[src/rtl/ibram_pingpong_scheduler_if.sv]
// Bundle between the ping-pong scheduler, the two iwrite controllers and the ibram read controller.
// Handshake: the reader takes a half when rd_valid && rd_ready on a rising edge; rd_valid is held until then.
interface ibram_pingpong_scheduler_if #(
  parameter int WR_LEN_W = 8,
  parameter int RD_LEN_W = 12
);
  logic [1:0]          wr_req;
  logic [1:0]          wr_gnt;
  logic                wr_half;
  logic                wr_done;
  logic [WR_LEN_W-1:0] wr_len;
  logic                rd_valid;
  logic                rd_half;
  logic [RD_LEN_W-1:0] rd_len;
  logic                rd_ready;
  logic                rd_done;
  logic [1:0]          half_full;
  logic                busy;
  logic                len_err;
  logic [0:0]          arb_state;

  modport master (
    input  wr_req, wr_done, wr_len, rd_ready, rd_done,
    output wr_gnt, wr_half, rd_valid, rd_half, rd_len, half_full, busy, len_err, arb_state
  );

  modport slave (
    output wr_req, wr_done, wr_len, rd_ready, rd_done,
    input  wr_gnt, wr_half, rd_valid, rd_half, rd_len, half_full, busy, len_err, arb_state
  );
endinterface

[src/rtl/ibram_pingpong_scheduler.sv]
// Owns the ping/pong halves of the input-activation BRAM: arbitrates the two writers,
// offers filled halves to the reader in fill order and recycles them on rd_done.
module ibram_pingpong_scheduler #(
  parameter int WRITE_WIDTH = 128,
  parameter int WRITE_DEPTH = 128,
  parameter int READ_WIDTH  = 8,
  parameter int READ_DEPTH  = WRITE_WIDTH * WRITE_DEPTH / READ_WIDTH
) (
  input logic                    clk,
  input logic                    rst,
  ibram_pingpong_scheduler_if.master bus
);
  localparam int WL_W  = $clog2(WRITE_DEPTH) + 1;
  localparam int RL_W  = $clog2(READ_DEPTH) + 1;
  localparam int SHIFT = $clog2(WRITE_WIDTH / READ_WIDTH);
  localparam logic [WL_W-1:0] DEPTH_LEN = WL_W'(WRITE_DEPTH);

  localparam logic [0:0] ARB_IDLE  = 1'b0;
  localparam logic [0:0] ARB_GRANT = 1'b1;

  localparam logic [1:0] H_EMPTY    = 2'd0;
  localparam logic [1:0] H_FILLING  = 2'd1;
  localparam logic [1:0] H_FULL     = 2'd2;
  localparam logic [1:0] H_DRAINING = 2'd3;

  logic [0:0]      arb_state;
  logic [1:0]      half_st [2];
  logic [WL_W-1:0] len_q [2];
  logic            wr_ptr;
  logic            rd_ptr;
  logic            last_gnt;
  logic [1:0]      gnt_q;
  logic            wr_half_q;
  logic            len_err_q;

  logic            rd_valid_c;
  logic            rd_take;
  logic            rd_free;
  logic            half_free;
  logic            win;
  logic [WL_W-1:0] wr_len_c;
  logic            len_over;

  always_comb begin
    rd_valid_c = (half_st[rd_ptr] == H_FULL);
    rd_take    = rd_valid_c && bus.rd_ready;
    rd_free    = bus.rd_done && (half_st[rd_ptr] == H_DRAINING);
    // A half released by the reader this cycle is already usable by the arbiter.
    half_free  = (half_st[wr_ptr] == H_EMPTY) || (rd_free && (rd_ptr == wr_ptr));
    win        = (&bus.wr_req) ? ~last_gnt : bus.wr_req[1];
    len_over   = (bus.wr_len > DEPTH_LEN);
    wr_len_c   = len_over ? DEPTH_LEN : bus.wr_len;
  end

  always_ff @(posedge clk or posedge rst) begin
    if (rst) begin
      arb_state  <= ARB_IDLE;
      half_st[0] <= H_EMPTY;
      half_st[1] <= H_EMPTY;
      len_q[0]   <= '0;
      len_q[1]   <= '0;
      wr_ptr     <= 1'b0;
      rd_ptr     <= 1'b0;
      last_gnt   <= 1'b1;
      gnt_q      <= 2'b00;
      wr_half_q  <= 1'b0;
      len_err_q  <= 1'b0;
    end else begin
      if (rd_take) half_st[rd_ptr] <= H_DRAINING;
      if (rd_free) begin
        half_st[rd_ptr] <= H_EMPTY;
        rd_ptr          <= ~rd_ptr;
      end
      // Writer-side updates come last so a grant on a just-freed half wins.
      case (arb_state)
        ARB_IDLE: begin
          if ((|bus.wr_req) && half_free) begin
            arb_state       <= ARB_GRANT;
            gnt_q           <= win ? 2'b10 : 2'b01;
            last_gnt        <= win;
            wr_half_q       <= wr_ptr;
            half_st[wr_ptr] <= H_FILLING;
          end
        end
        ARB_GRANT: begin
          if (bus.wr_done) begin
            arb_state <= ARB_IDLE;
            gnt_q     <= 2'b00;
            wr_half_q <= 1'b0;
            if (len_over) len_err_q <= 1'b1;
            if (bus.wr_len == '0) begin
              half_st[wr_ptr] <= H_EMPTY;
            end else begin
              half_st[wr_ptr] <= H_FULL;
              len_q[wr_ptr]   <= wr_len_c;
              wr_ptr          <= ~wr_ptr;
            end
          end
        end
        default: arb_state <= ARB_IDLE;
      endcase
    end
  end

  always_comb begin
    bus.wr_gnt    = gnt_q;
    bus.wr_half   = wr_half_q;
    bus.rd_valid  = rd_valid_c;
    bus.rd_half   = rd_ptr;
    bus.rd_len    = RL_W'(len_q[rd_ptr]) << SHIFT;
    bus.half_full = {half_st[1][1], half_st[0][1]};
    bus.busy      = (half_st[0] != H_EMPTY) || (half_st[1] != H_EMPTY) || (|gnt_q);
    bus.len_err   = len_err_q;
    bus.arb_state = arb_state;
  end
endmodule
[src/flat_wrapper.sv]
// flat-port wrapper written by rule: the top's interface ports become plain ports
module ibram_pingpong_scheduler_flat 
#(
  parameter int WRITE_WIDTH = 128,
  parameter int WRITE_DEPTH = 128,
  parameter int READ_WIDTH  = 8,
  parameter int READ_DEPTH  = WRITE_WIDTH * WRITE_DEPTH / READ_WIDTH
)
  (clk, rst, bus_wr_req, bus_wr_done, bus_wr_len, bus_rd_ready, bus_rd_done, bus_wr_gnt, bus_wr_half, bus_rd_valid, bus_rd_half, bus_rd_len, bus_half_full, bus_busy, bus_len_err, bus_arb_state);
  ibram_pingpong_scheduler_if bus_i ();
  input logic clk;
  input logic rst;
  input wire logic [$bits(bus_i.wr_req)-1:0] bus_wr_req;
  input wire logic [$bits(bus_i.wr_done)-1:0] bus_wr_done;
  input wire logic [$bits(bus_i.wr_len)-1:0] bus_wr_len;
  input wire logic [$bits(bus_i.rd_ready)-1:0] bus_rd_ready;
  input wire logic [$bits(bus_i.rd_done)-1:0] bus_rd_done;
  output wire logic [$bits(bus_i.wr_gnt)-1:0] bus_wr_gnt;
  output wire logic [$bits(bus_i.wr_half)-1:0] bus_wr_half;
  output wire logic [$bits(bus_i.rd_valid)-1:0] bus_rd_valid;
  output wire logic [$bits(bus_i.rd_half)-1:0] bus_rd_half;
  output wire logic [$bits(bus_i.rd_len)-1:0] bus_rd_len;
  output wire logic [$bits(bus_i.half_full)-1:0] bus_half_full;
  output wire logic [$bits(bus_i.busy)-1:0] bus_busy;
  output wire logic [$bits(bus_i.len_err)-1:0] bus_len_err;
  output wire logic [$bits(bus_i.arb_state)-1:0] bus_arb_state;
  assign bus_i.wr_req = bus_wr_req;
  assign bus_i.wr_done = bus_wr_done;
  assign bus_i.wr_len = bus_wr_len;
  assign bus_i.rd_ready = bus_rd_ready;
  assign bus_i.rd_done = bus_rd_done;
  assign bus_wr_gnt = bus_i.wr_gnt;
  assign bus_wr_half = bus_i.wr_half;
  assign bus_rd_valid = bus_i.rd_valid;
  assign bus_rd_half = bus_i.rd_half;
  assign bus_rd_len = bus_i.rd_len;
  assign bus_half_full = bus_i.half_full;
  assign bus_busy = bus_i.busy;
  assign bus_len_err = bus_i.len_err;
  assign bus_arb_state = bus_i.arb_state;
  ibram_pingpong_scheduler #(.WRITE_WIDTH(WRITE_WIDTH), .WRITE_DEPTH(WRITE_DEPTH), .READ_WIDTH(READ_WIDTH), .READ_DEPTH(READ_DEPTH)) u_core (.clk(clk), .rst(rst), .bus(bus_i));
endmodule
[config.mk]
export PLATFORM = asap7
export DESIGN_NAME = ibram_pingpong_scheduler_flat
export DESIGN_NICKNAME = d
export VERILOG_FILES = /design/src/rtl/ibram_pingpong_scheduler_if.sv /design/src/rtl/ibram_pingpong_scheduler.sv /design/src/flat_wrapper.sv
export SDC_FILE = /design/constraint.sdc
export NUM_CORES = 1
export LEC_CHECK = 0
export BUFFER_PORTS_ARGS = -buffer_cell BUFx4_ASAP7_75t_R
export CORE_ASPECT_RATIO = 1.75
export CORE_MARGIN = 2
export CORE_UTILIZATION = 55
export CORNER = TC
export CTS_BUF_LIST = BUFx4_ASAP7_75t_R BUFx8_ASAP7_75t_R BUFx16f_ASAP7_75t_R
export CTS_CLUSTER_DIAMETER = 10
export DETAILED_ROUTE_END_ITERATION = 10
export PLACE_DENSITY = 0.86
export SYNTH_ARGS = -nofsm -noshare
export SYNTH_HDL_FRONTEND = slang
export SYNTH_SLANG_ARGS = --single-unit
[constraint.sdc]
# times in ps, capacitances in fF
create_clock -name clk -period 515 [get_ports clk]
set_clock_uncertainty 10 [all_clocks]
set_input_delay 25.75 -clock clk [delete_from_list [all_inputs] [get_ports clk]]
set_output_delay 25.75 -clock clk [all_outputs]
set_load 0.5 [all_outputs]
==> results.yml, run 1 <==
finish:
  drive_gt1_frac: 0.3138
  finish.utilization: 0.7323
  final_nets: 255
  antennaDiodeCount: 0
  syn_to_final_growth_pct: 27.93
worst_hold_path:
  min_path_type: "in2reg"
drt:
  vias: 1835
  viasPerCell: 6.096
  dr.pass1.iters: 2
  drcViolationCount: 0
  avgRoutedWirePerCell_um: 1.711
  antenna_left: 0
  wirelength_um: 515
  drtIter0Drc: 70
clock_network:
  htree_levels: 1
  root_buffer: "BUFx4"
  numCtsBuffers: 3
  clkTransAtPathRegs_ps: 27
  clock-sinks: 28
  clkLatencyLatePin_ps: 55
  clockBufferDepth: 2
  tritoncts: "done"
worst_setup_path:
  cp.required_ps: 479
  worstPathArrival_ps: 316
  critPathMaxFanout: 25
  worstSetupPathType: "reg2out"
  crit_start: "u_core.bus.rd_half$_DFFE_PP0P_"
  r2r_end: "u_core.bus.wr_gnt[1]$_DFFE_PP0P_"
  endpoint_kind: "primary output"
  critPathLaunchType: "flop"
  r2r_cells: 4
  crit_end: "bus_rd_valid"
  r2r_slack_ps: 188
  r2r-start: "u_core.bus.rd_half$_DFFE_PP0P_"
timing:
  finalWorstSetupSlack_ps: 163.1
  rsz0062_at_grt: "no"
  hold_ws_ps: 2.131
  hold_viol: 0
  timing.fmax_mhz: 2842
  setup_tns_ps: 0
  setup_viol: 0
  period_share: 0.6832
  worst_pin_slew_ps: 241.9
  maxSlewHeadroom: 0.2439
  fin_crit_ps: 351.9
  drv_slew: 0
outcome:
  run_status: "completed"
logic_synthesis:
  yosysWarnings: 1
  synthCells: 177
  avgSynthCellArea_um2: 0.1315
  synthFlopType: "DFFASRHQNx1"
  synth_top_area_cell: "DFFASRHQNx1"
  yosys.area.top_type_share: 0.4559
  yosysSeqAreaShare: 0.4559
  ys_types: 29
  ys_ff_latch: 28
  async_flop_share: 1.000
  syn-cell-area_um2: 23.28
  synthTopCellsByArea: "DFFASRHQNx1 46%, INVx1 6.6%, AO21x1 5.3%"
pwr:
  pwr-share-clk: 0.101
  p_seq_frac: 0.393
  internal-power_mw: 0.2272
  p_total_mw: 0.3556
  p_leak_nw: 19.80
  power_density_mw_per_mm2: 11940
  p_switching_mw: 0.1285
  peakVddDrop_mv: 3.847
  switching_share: 0.3612
  p_comb_frac: 0.507
run:
  maxCapViolCount: 0
global_routing:
  grt_pass1_vias: 1704
  grtUsageTotal: 0.05461
  grt_max_degree: 29
  grt.overflow.total: 0
  grt_pass1_wl_um: 804
placed_design:
  gp_congestion: 0.5274
  dp_hpwl_um: 396
  io_buffers: 32
  dp_slack_ps: 192.3
floorplan:
  initial_utilization: 0.5724
  die_x_um: 8.918
  io_pins: 37
  dieHeight_um: 12.61
  num_rows: 31
  core_area_um2: 40.68
  die_area_um2: 112.4
registers in the layout (all words and copies together) (netlist names):
register              cells
u_core.len_q             16
u_core.last_gnt           1
u_core.wr_ptr             1
u_core.bus.wr_gnt         2
u_core.half_st            2
u_core.bus.wr_half        1
u_core.bus.arb_state      1
u_core.bus.rd_half        1
u_core.bus.half_full      2
u_core.bus.len_err        1
layout by cell type, fill, tap and decap left out, types with 2 or more instances in the layout:
cell type    synthesis  layout
OAI21x1              3       3
OAI22x1              2       2
TIEHIx1              1      28
NAND2x2              2       2
AOI22x1              2       2
BUFx2               13      10
DFFASRHQNx1         28      28
INVx1               35      35
AND4x1               9       9
AND2x2               5       5
OA21x2              10      10
OR4x1                2       2
NAND2x1             12      12
OR3x1                3       3
AO22x1               2       2
OA211x2              2       2
AO21x2               7       7
AO32x1               4       4
TIELOx1              1       4
AO21x1              14      14
AND3x1              11      11
AO221x1              2       2
BUFx4                0      35
power by group through the flow:
stage	registers, mW	clock network (mW)	logic [mW]
after floorplan	0.124	0	0.140
after global placement	0.141	0	0.178
after detailed placement	0.142	0	0.179
after CTS	0.139	0.0359	0.181
after global routing	0.142	0.0382	0.190
final	0.140	0.0358	0.180
metrics by stage:
stage / cells / area (um2)
2_1_floorplan: 207 / 24.60
3_3_place_gp: 287 / 28.58
3_5_place_dp: 287 / 28.58
4_1_cts: 298 / 29.57
5_1_grt: 301 / 29.79
6_report: 301 / 29.79
kinds of logic (layout without fill, tap and decap cells):
logic type	after synthesis	after routing	synth area share
AO/OA/AOI/OAI	50	50	0.2323
flip-flops	28	28	0.4559
other	2	32	0.003757
buffers and inverters	49	81	0.1127
AND/OR/NAND/NOR	48	48	0.1954
worst min-delay path by stage:
stage | from | endpoint | depth (start not counted)
floorplan | bus_wr_done | u_core.bus.arb_state$_DFF_PP0_ | 1
CTS | bus_wr_len[4] | u_core.len_q[4]$_DFFE_PP0P_ | 3
detailed placement | bus_wr_done | u_core.bus.arb_state$_DFF_PP0_ | 2
finish | bus_wr_len[1] | u_core.len_q[9]$_DFFE_PP0P_ | 3
global route | bus_wr_len[1] | u_core.len_q[9]$_DFFE_PP0P_ | 3
global placement | bus_wr_done | u_core.bus.arb_state$_DFF_PP0_ | 2
what timing repair did:
item / in CTS / in global routing
hold endpoints to repair: 7 / 4
hold buffers: 7 / 3
setup buffers: 0 / 0
resized for setup: 0 / 0
cells in the mapped netlist, types with 2 or more instances:
library cell / n
AND2x2: 5
AND3x1: 11
AND4x1: 9
AO21x1: 14
AO21x2: 7
AO221x1: 2
AO22x1: 2
AO32x1: 4
AOI22x1: 2
BUFx2: 13
DFFASRHQNx1: 28
INVx1: 35
NAND2x1: 12
NAND2x2: 2
OA211x2: 2
OA21x2: 10
OAI21x1: 3
OAI22x1: 2
OR3x1: 3
OR4x1: 2
area by class of cell:
cell class | count | area, um2
tie | 32 | 1.400
sequential | 28 | 10.61
clock buffer | 4 | 0.4811
fill | 219 | 10.89
timing repair buffer | 42 | 3.995
inverter | 35 | 1.531
multi-input combinational | 98 | 9.958
tap | 62 | 1.808
worst max-delay path: stages (launching register included):
cell and delay (ps):
DFFASRHQNx1 148, INVx1 48, AO32x1 38, BUFx4 26
layer usage:
| metal | GRT usage | wire length [um] | vias to the layer above | share of wire |
|---|---|---|---|---|
| M1 | - | - | 686 | - |
| M2 | 0.1022 | 162 | 1002 | 0.31 |
| M3 | 0.1250 | 290 | 121 | 0.56 |
| M4 | 0.01688 | 45 | 26 | 0.087 |
| M5 | 0.01715 | 18 | 0 | 0.035 |
| M6 | 0 | 0 | 0 | 0 |
| M7 | 0 | 0 | - | 0 |
No activity file was read; power rests on OpenSTA's default activity.
==> run 2, diff against run 1 <==
Settings changed: ABC_AREA from default to 1, CORE_UTILIZATION 55 to 51, PLACE_DENSITY 0.86 to 0.83.
Clock period 515 ps to 300 ps, I/O delays scaled along.
==> run 2 against run 1 <==
Final area increased by 20%. First-iteration DRC count decreased by 29%. Synthesized cell count increased by 23%. Final cell count increased by 22%. Non-clock buffer count increased by 18. Utilization decreased by 4.1 points. Die area increased by 17%. Register-to-register slack got worse by 160 ps. Clock power increased by 49%. Global-route usage decreased by 0.22 points. Worst setup slack got worse by 150 ps. Critical path depth increased by 3. Critical endpoint unchanged. Largest cell class is now multi-input combinational cells. Highest routed layer unchanged.
==> results.yml, run 2 <==
floorplan:
  die_area_um2: 131.1
  num_rows: 35
  die_x_um: 9.555
  core_area_um2: 51.54
  io_pins: 37
  initial_utilization: 0.5344
  dieHeight_um: 13.72
logic_synthesis:
  synthFlopType: "DFFASRHQNx1"
  ys_types: 28
  yosysSeqAreaShare: 0.3854
  synthTopCellsByArea: "DFFASRHQNx1 39%, NAND2x1 13%, OAI21x1 11%"
  synth_commonest_cells: "42 x NAND2x1, 36 x INVx1, 28 x DFFASRHQNx1"
  synth_top_area_cell: "DFFASRHQNx1"
  ys_ff_latch: 28
  syn-cell-area_um2: 27.54
  avgSynthCellArea_um2: 0.1269
  yosysMostFrequentCell: "NAND2x1"
  yosys.area.top_type_share: 0.3854
  async_flop_share: 1.000
  yosysWarnings: 1
  synthCells: 217
finish:
  final_common_cell: "NAND2x1"
  final_nets: 314
  layout_common_cells: "42 x NAND2x1, 36 x INVx1, 35 x BUFx4, 28 x DFFASRHQNx1, 28 x TIEHIx1"
  syn_to_final_growth_pct: 29.43
  largest_reg_flops: 16
  largest-register: "u_core.len_q"
  antennaDiodeCount: 0
  finish.utilization: 0.6917
  drive_gt1_frac: 0.3054
  instances_no_fill: 368
  stdcell_area_um2: 35.65
timing:
  hold_ws_ps: 3.665
  worst_pin_slew_ps: 114.1
  maxSlewHeadroom: 0.6436
  fin_crit_ps: 286.8
  setup_viol: 0
  hold_viol: 0
  timing.fmax_mhz: 3487
  rsz0062_at_grt: "no"
  period_share: 0.9559
  setup_tns_ps: 0
  drv_slew: 0
drt:
  antenna_left: 0
  dr.pass1.iters: 3
  wirelength_um: 540
  wl_m4_um: 42
  vias: 1902
  viasPerCell: 5.168
  dr_wl_m3_um: 310
  drcViolationCount: 0
  m2Wirelength_um: 167
  drtIter0Drc: 50
  avgRoutedWirePerCell_um: 1.467
  topRoutingLayerUsed: "M5"
clock_network:
  clkLatencyLatePin_ps: 56
  clkTransAtPathRegs_ps: 30
  root_buffer: "BUFx4"
  cts_resized: 0
  clock-sinks: 28
  numCtsBuffers: 3
  tritoncts: "done"
  htree_levels: 1
  clockBufferDepth: 2
outcome:
  run_status: "completed"
run:
  maxCapViolCount: 0
pwr:
  peakVddDrop_mv: 9.317
  power_density_mw_per_mm2: 19300
  p_leak_nw: 24.03
worst_setup_path:
  r2r_cells: 7
  r2r-start: "u_core.wr_ptr$_DFFE_PP0P_"
  cp.required_ps: 275
  critPathLaunchType: "flop"
  r2r_slack_ps: 27
  endpoint_kind: "primary output"
  crit_start: "u_core.bus.rd_half$_DFFE_PP0P_"
  critPathMaxFanout: 9
  worstSetupPathType: "reg2out"
  crit_end: "bus_rd_valid"
  r2r_end: "u_core.bus.wr_gnt[0]$_DFFE_PP0P_"
  worstPathArrival_ps: 262
placed_design:
  post-place-cells: 343
  placed_cell_area_um2: 33.61
  gp_congestion: 0.4972
  io_buffers: 32
  dp_hpwl_um: 451.2
worst_hold_path:
  min_path_type: "in2reg"
global_routing:
  grt_pass1_wl_um: 908
  grtUsageTotal: 0.05245
  grt_pass1_vias: 1943
  grt.overflow.total: 0
  grt_max_degree: 17
run 2: cell count changes after synthesis, moves of 3 or more:
cell     before  now
NAND2x1      12   42
AND4x1        9    1
AOI21x1       1    5
AO32x1        4    0
NOR2x1        1   18
AO21x1       14   11
BUFx2        13    8
OAI21x1       3   26
NOR2x2        0    4
AND3x1       11    0
AO21x2        7    0
INVx2         0    4
OA21x2       10    4
run 2: cell type report:
type / instances / area, um2
multi-input combinational: 132 / 13.63
clock inverter: 1 / 0.07290
tie: 32 / 1.400
inverter: 42 / 1.983
tap: 70 / 2.041
clock buffer: 3 / 0.3062
fill: 326 / 15.89
timing repair buffer: 60 / 5.599
sequential: 28 / 10.61
run 2: timing repair:
item | 4_1_cts | 5_1_grt
setup buffers | 0 | 5
hold buffers | 16 | 0
setup endpoints to repair | 0 | 1
hold endpoints to repair | 34 | 0
run 2: worst max-delay path: stages, from the launching register on:
cell and delay, ps:
DFFASRHQNx1 68, BUFx6f 27, INVx4 13, NOR2x1 23
NOR2x1 24, AND2x2 25, BUFx4 24
run 2: worst min path at each step:
stage	endpoint	slack, ps	cells past startpoint	from
global route	u_core.bus.rd_half$_DFFE_PP0P_	6	4	bus_rd_done
CTS	u_core.bus.rd_half$_DFFE_PP0P_	4	4	bus_rd_done
floorplan	u_core.bus.arb_state$_DFF_PP0_	2	1	bus_wr_done
detailed placement	u_core.bus.arb_state$_DFF_PP0_	29	2	bus_wr_done
finish	u_core.bus.rd_half$_DFFE_PP0P_	4	4	bus_rd_done
global placement	u_core.bus.arb_state$_DFF_PP0_	29	2	bus_wr_done
run 2: where the power goes:
| part | internal (mW) | leakage, nW | switching (mW) |
|---|---|---|---|
| clock network | 0.0198 | 0.435 | 0.0337 |
| logic | 0.203 | 18.9 | 0.218 |
| registers | 0.172 | 4.67 | 0.0407 |
run 2: kinds of logic (layout without fill, tap and decap cells):
kind of cell	after synthesis	count (layout)	share of synthesized area
other	2	32	0.003176
xor gates and xnor gates	2	2	0.01165
DFF	28	28	0.3854
buffers and inverters	55	106	0.1165
and+or+nand+nor	82	82	0.2853
AOI/OAI and AO/OA	48	48	0.1980
run 2: through the flow:
| step | power (mW) | worst slack, ps |
|---|---|---|
| 2_1_floorplan | 0.5223 | 45.99 |
| 3_3_place_gp | 0.6139 | 29.62 |
| 3_5_place_dp | 0.6178 | 23.20 |
| 4_1_cts | 0.6766 | 5.467 |
| 5_1_grt | 0.7205 | 7.998 |
| 6_report | 0.6880 | 13.22 |
run 2: metal layers:
metal	global-route usage	vias to the layer above
M7	0	-
M6	0	0
M5	0.01680	0
M4	0.01639	17
M3	0.1228	77
M2	0.09386	1023
M1	-	785
==> run 3, diff against run 2 <==
Settings changed: CORE_UTILIZATION 51 to 30, PLACE_DENSITY 0.83 to 0.56.
==> run 3 against run 2 <==
Count of clock-buffer cells in the layout up 1. Largest cell class unchanged. Hold slack worse by 3.1 ps. Worst setup slack better by 4.4 ps. Utilization down 29 points. Die area up 43%. Non-clock buffer count down 5. Sequential power about the same. Flip-flop and latch count unchanged. Critical path depth unchanged. Clock power up 17%. Combinational power down 2%.
==> results.yml, run 3 (synthesized netlist as in run 2, its figures left out) <==
drt:
  dr.pass1.iters: 2
  wl_m4_um: 34
  vias: 1889
  wirelength_um: 586
  drcViolationCount: 0
  avgRoutedWirePerCell_um: 1.522
  drtIter0Drc: 38
  antenna_left: 0
  m2Wirelength_um: 199
  dr_wl_m3_um: 331
  viasPerCell: 4.906
timing:
  setup_tns_ps: 0
  timing.fmax_mhz: 3541
  hold_viol: 0
  fin_crit_ps: 282.4
  setup_viol: 0
  rsz0062_at_grt: "no"
  hold_ws_ps: 0.5984
  drv_slew: 0
  worst_pin_slew_ps: 91.97
  maxSlewHeadroom: 0.7126
  period_share: 0.9414
floorplan:
  io_pins: 37
  die_area_um2: 187.4
  num_rows: 46
  core_area_um2: 89.20
  dieHeight_um: 16.67
  die_x_um: 11.24
  initial_utilization: 0.3088
clock_network:
  clock-sinks: 28
  clkLatencyLatePin_ps: 56
  tritoncts: "done"
  clockBufferDepth: 2
  root_buffer: "BUFx4"
  numCtsBuffers: 3
  clkTransAtPathRegs_ps: 30
  htree_levels: 1
placed_design:
  io_buffers: 32
  gp_congestion: 0.5411
  post-place-cells: 365
  dp_hpwl_um: 478.1
global_routing:
  grtUsageTotal: 0.03995
  grt_pass1_wl_um: 947
  grt_pass1_vias: 1881
  grt_max_degree: 29
  grt.overflow.total: 0
finish:
  antennaDiodeCount: 0
  largest-register: "u_core.len_q"
  syn_to_final_growth_pct: 30.60
  instances_no_fill: 385
  layout_common_cells: "42 x NAND2x1, 36 x INVx1, 35 x BUFx4, 28 x DFFASRHQNx1, 28 x TIEHIx1"
  multiInputGateArea_um2: 13.69
  regArea_um2: 10.61
  drive_gt1_frac: 0.2969
  largest_reg_flops: 16
  final_common_cell: "NAND2x1"
  final_nets: 309
  fillCellCount: 477
worst_hold_path:
  min_path_type: "in2async"
worst_setup_path:
  worstPathCellList: "BUFx6f, NOR2x1, INVx1, NAND2x1, AND2x2, BUFx4"
  cpPeakStageDelay_ps: 68
  endpoint_kind: "primary output"
  worstSetupPathType: "reg2out"
  worstPathArrival_ps: 257
  slowest_stage: "DFFASRHQNx1"
  critPathLaunchType: "flop"
  critPathMaxFanout: 12
  cp.required_ps: 275
pwr:
  peakVddDrop_mv: 3.067
  power_density_mw_per_mm2: 19070
  p_leak_nw: 23.63
  p_total_mw: 0.6858
run:
  maxCapViolCount: 0
outcome:
  run_status: "completed"
run 3: power by group:
group	leakage (nW)	total (mW)	switching, mW	internal, mW
clock	0.597	0.0628	0.0334	0.0294
combinational	18.4	0.412	0.219	0.193
sequential	4.67	0.211	0.0387	0.173
run 3: worst max-delay path: cells and delay by family, from the launching register on:
| kind | cells | cell delay, ps |
|---|---|---|
| buffers and inverters | 3 | 66 |
| and+or+nand+nor | 3 | 67 |
| DFF | 1 | 68 |
run 3: path summary, 6_finish.rpt:
path	start	endpoint	slack, ps	cells past startpoint
worst max-delay path	u_core.bus.rd_half$_DFFE_PP0P_	bus_rd_valid	18	6
worst min-delay path	rst	u_core.len_q[15]$_DFFE_PP0P_	0.6	4
worst max register to register	u_core.bus.rd_half$_DFFE_PP0P_	u_core.bus.wr_gnt[0]$_DFFE_PP0P_	26	8
worst min register to register	u_core.bus.len_err$_DFFE_PP0P_	u_core.bus.len_err$_DFFE_PP0P_	45	1
max in group asynchronous	rst	u_core.last_gnt$_DFFE_PP1P_	232	4
min in group clk	bus_wr_done	u_core.len_q[15]$_DFFE_PP0P_	6	5
run 3: repair_timing:
| action | 4_1_cts | 5_1_grt |
|---|---|---|
| resized for setup | 0 | 1 |
| setup endpoints to repair | 0 | 1 |
| hold buffers | 15 | 0 |
| endpoints found under the hold margin | 50 | 0 |
| setup buffers | 0 | 1 |
run 3: area by class of cell:
cell class / count / area share
Clock buffer: 4 / 0.01338
Inverter: 42 / 0.05513
Multi-Input combinational cell: 132 / 0.3806
Sequential cell: 28 / 0.2951
Tap cell: 92 / 0.07458
Tie cell: 32 / 0.03891
Timing Repair Buffer: 55 / 0.1423
run 3: per-stage QoR:
step | setup WS [ps] | area (um2) | util
final | 17.59 | 35.97 | 0.4032
after global routing | 4.065 | 35.97 | 0.4032
after CTS | 5.318 | 35.82 | 0.4016
after detailed placement | 29.04 | 34.25 | 0.3839
after global placement | 32.43 | 34.25 | 0.3839
after floorplan | 45.99 | 28.85 | -
run 3: metal layers:
layer  vias up  part of all wire  GRT usage
M1         775                 -          -
M5           0             0.036    0.01277
M4          20             0.058    0.01172
M2        1022              0.34    0.07474
M6           0                 0          0
M7           -                 0          0
M3          72              0.56    0.09192
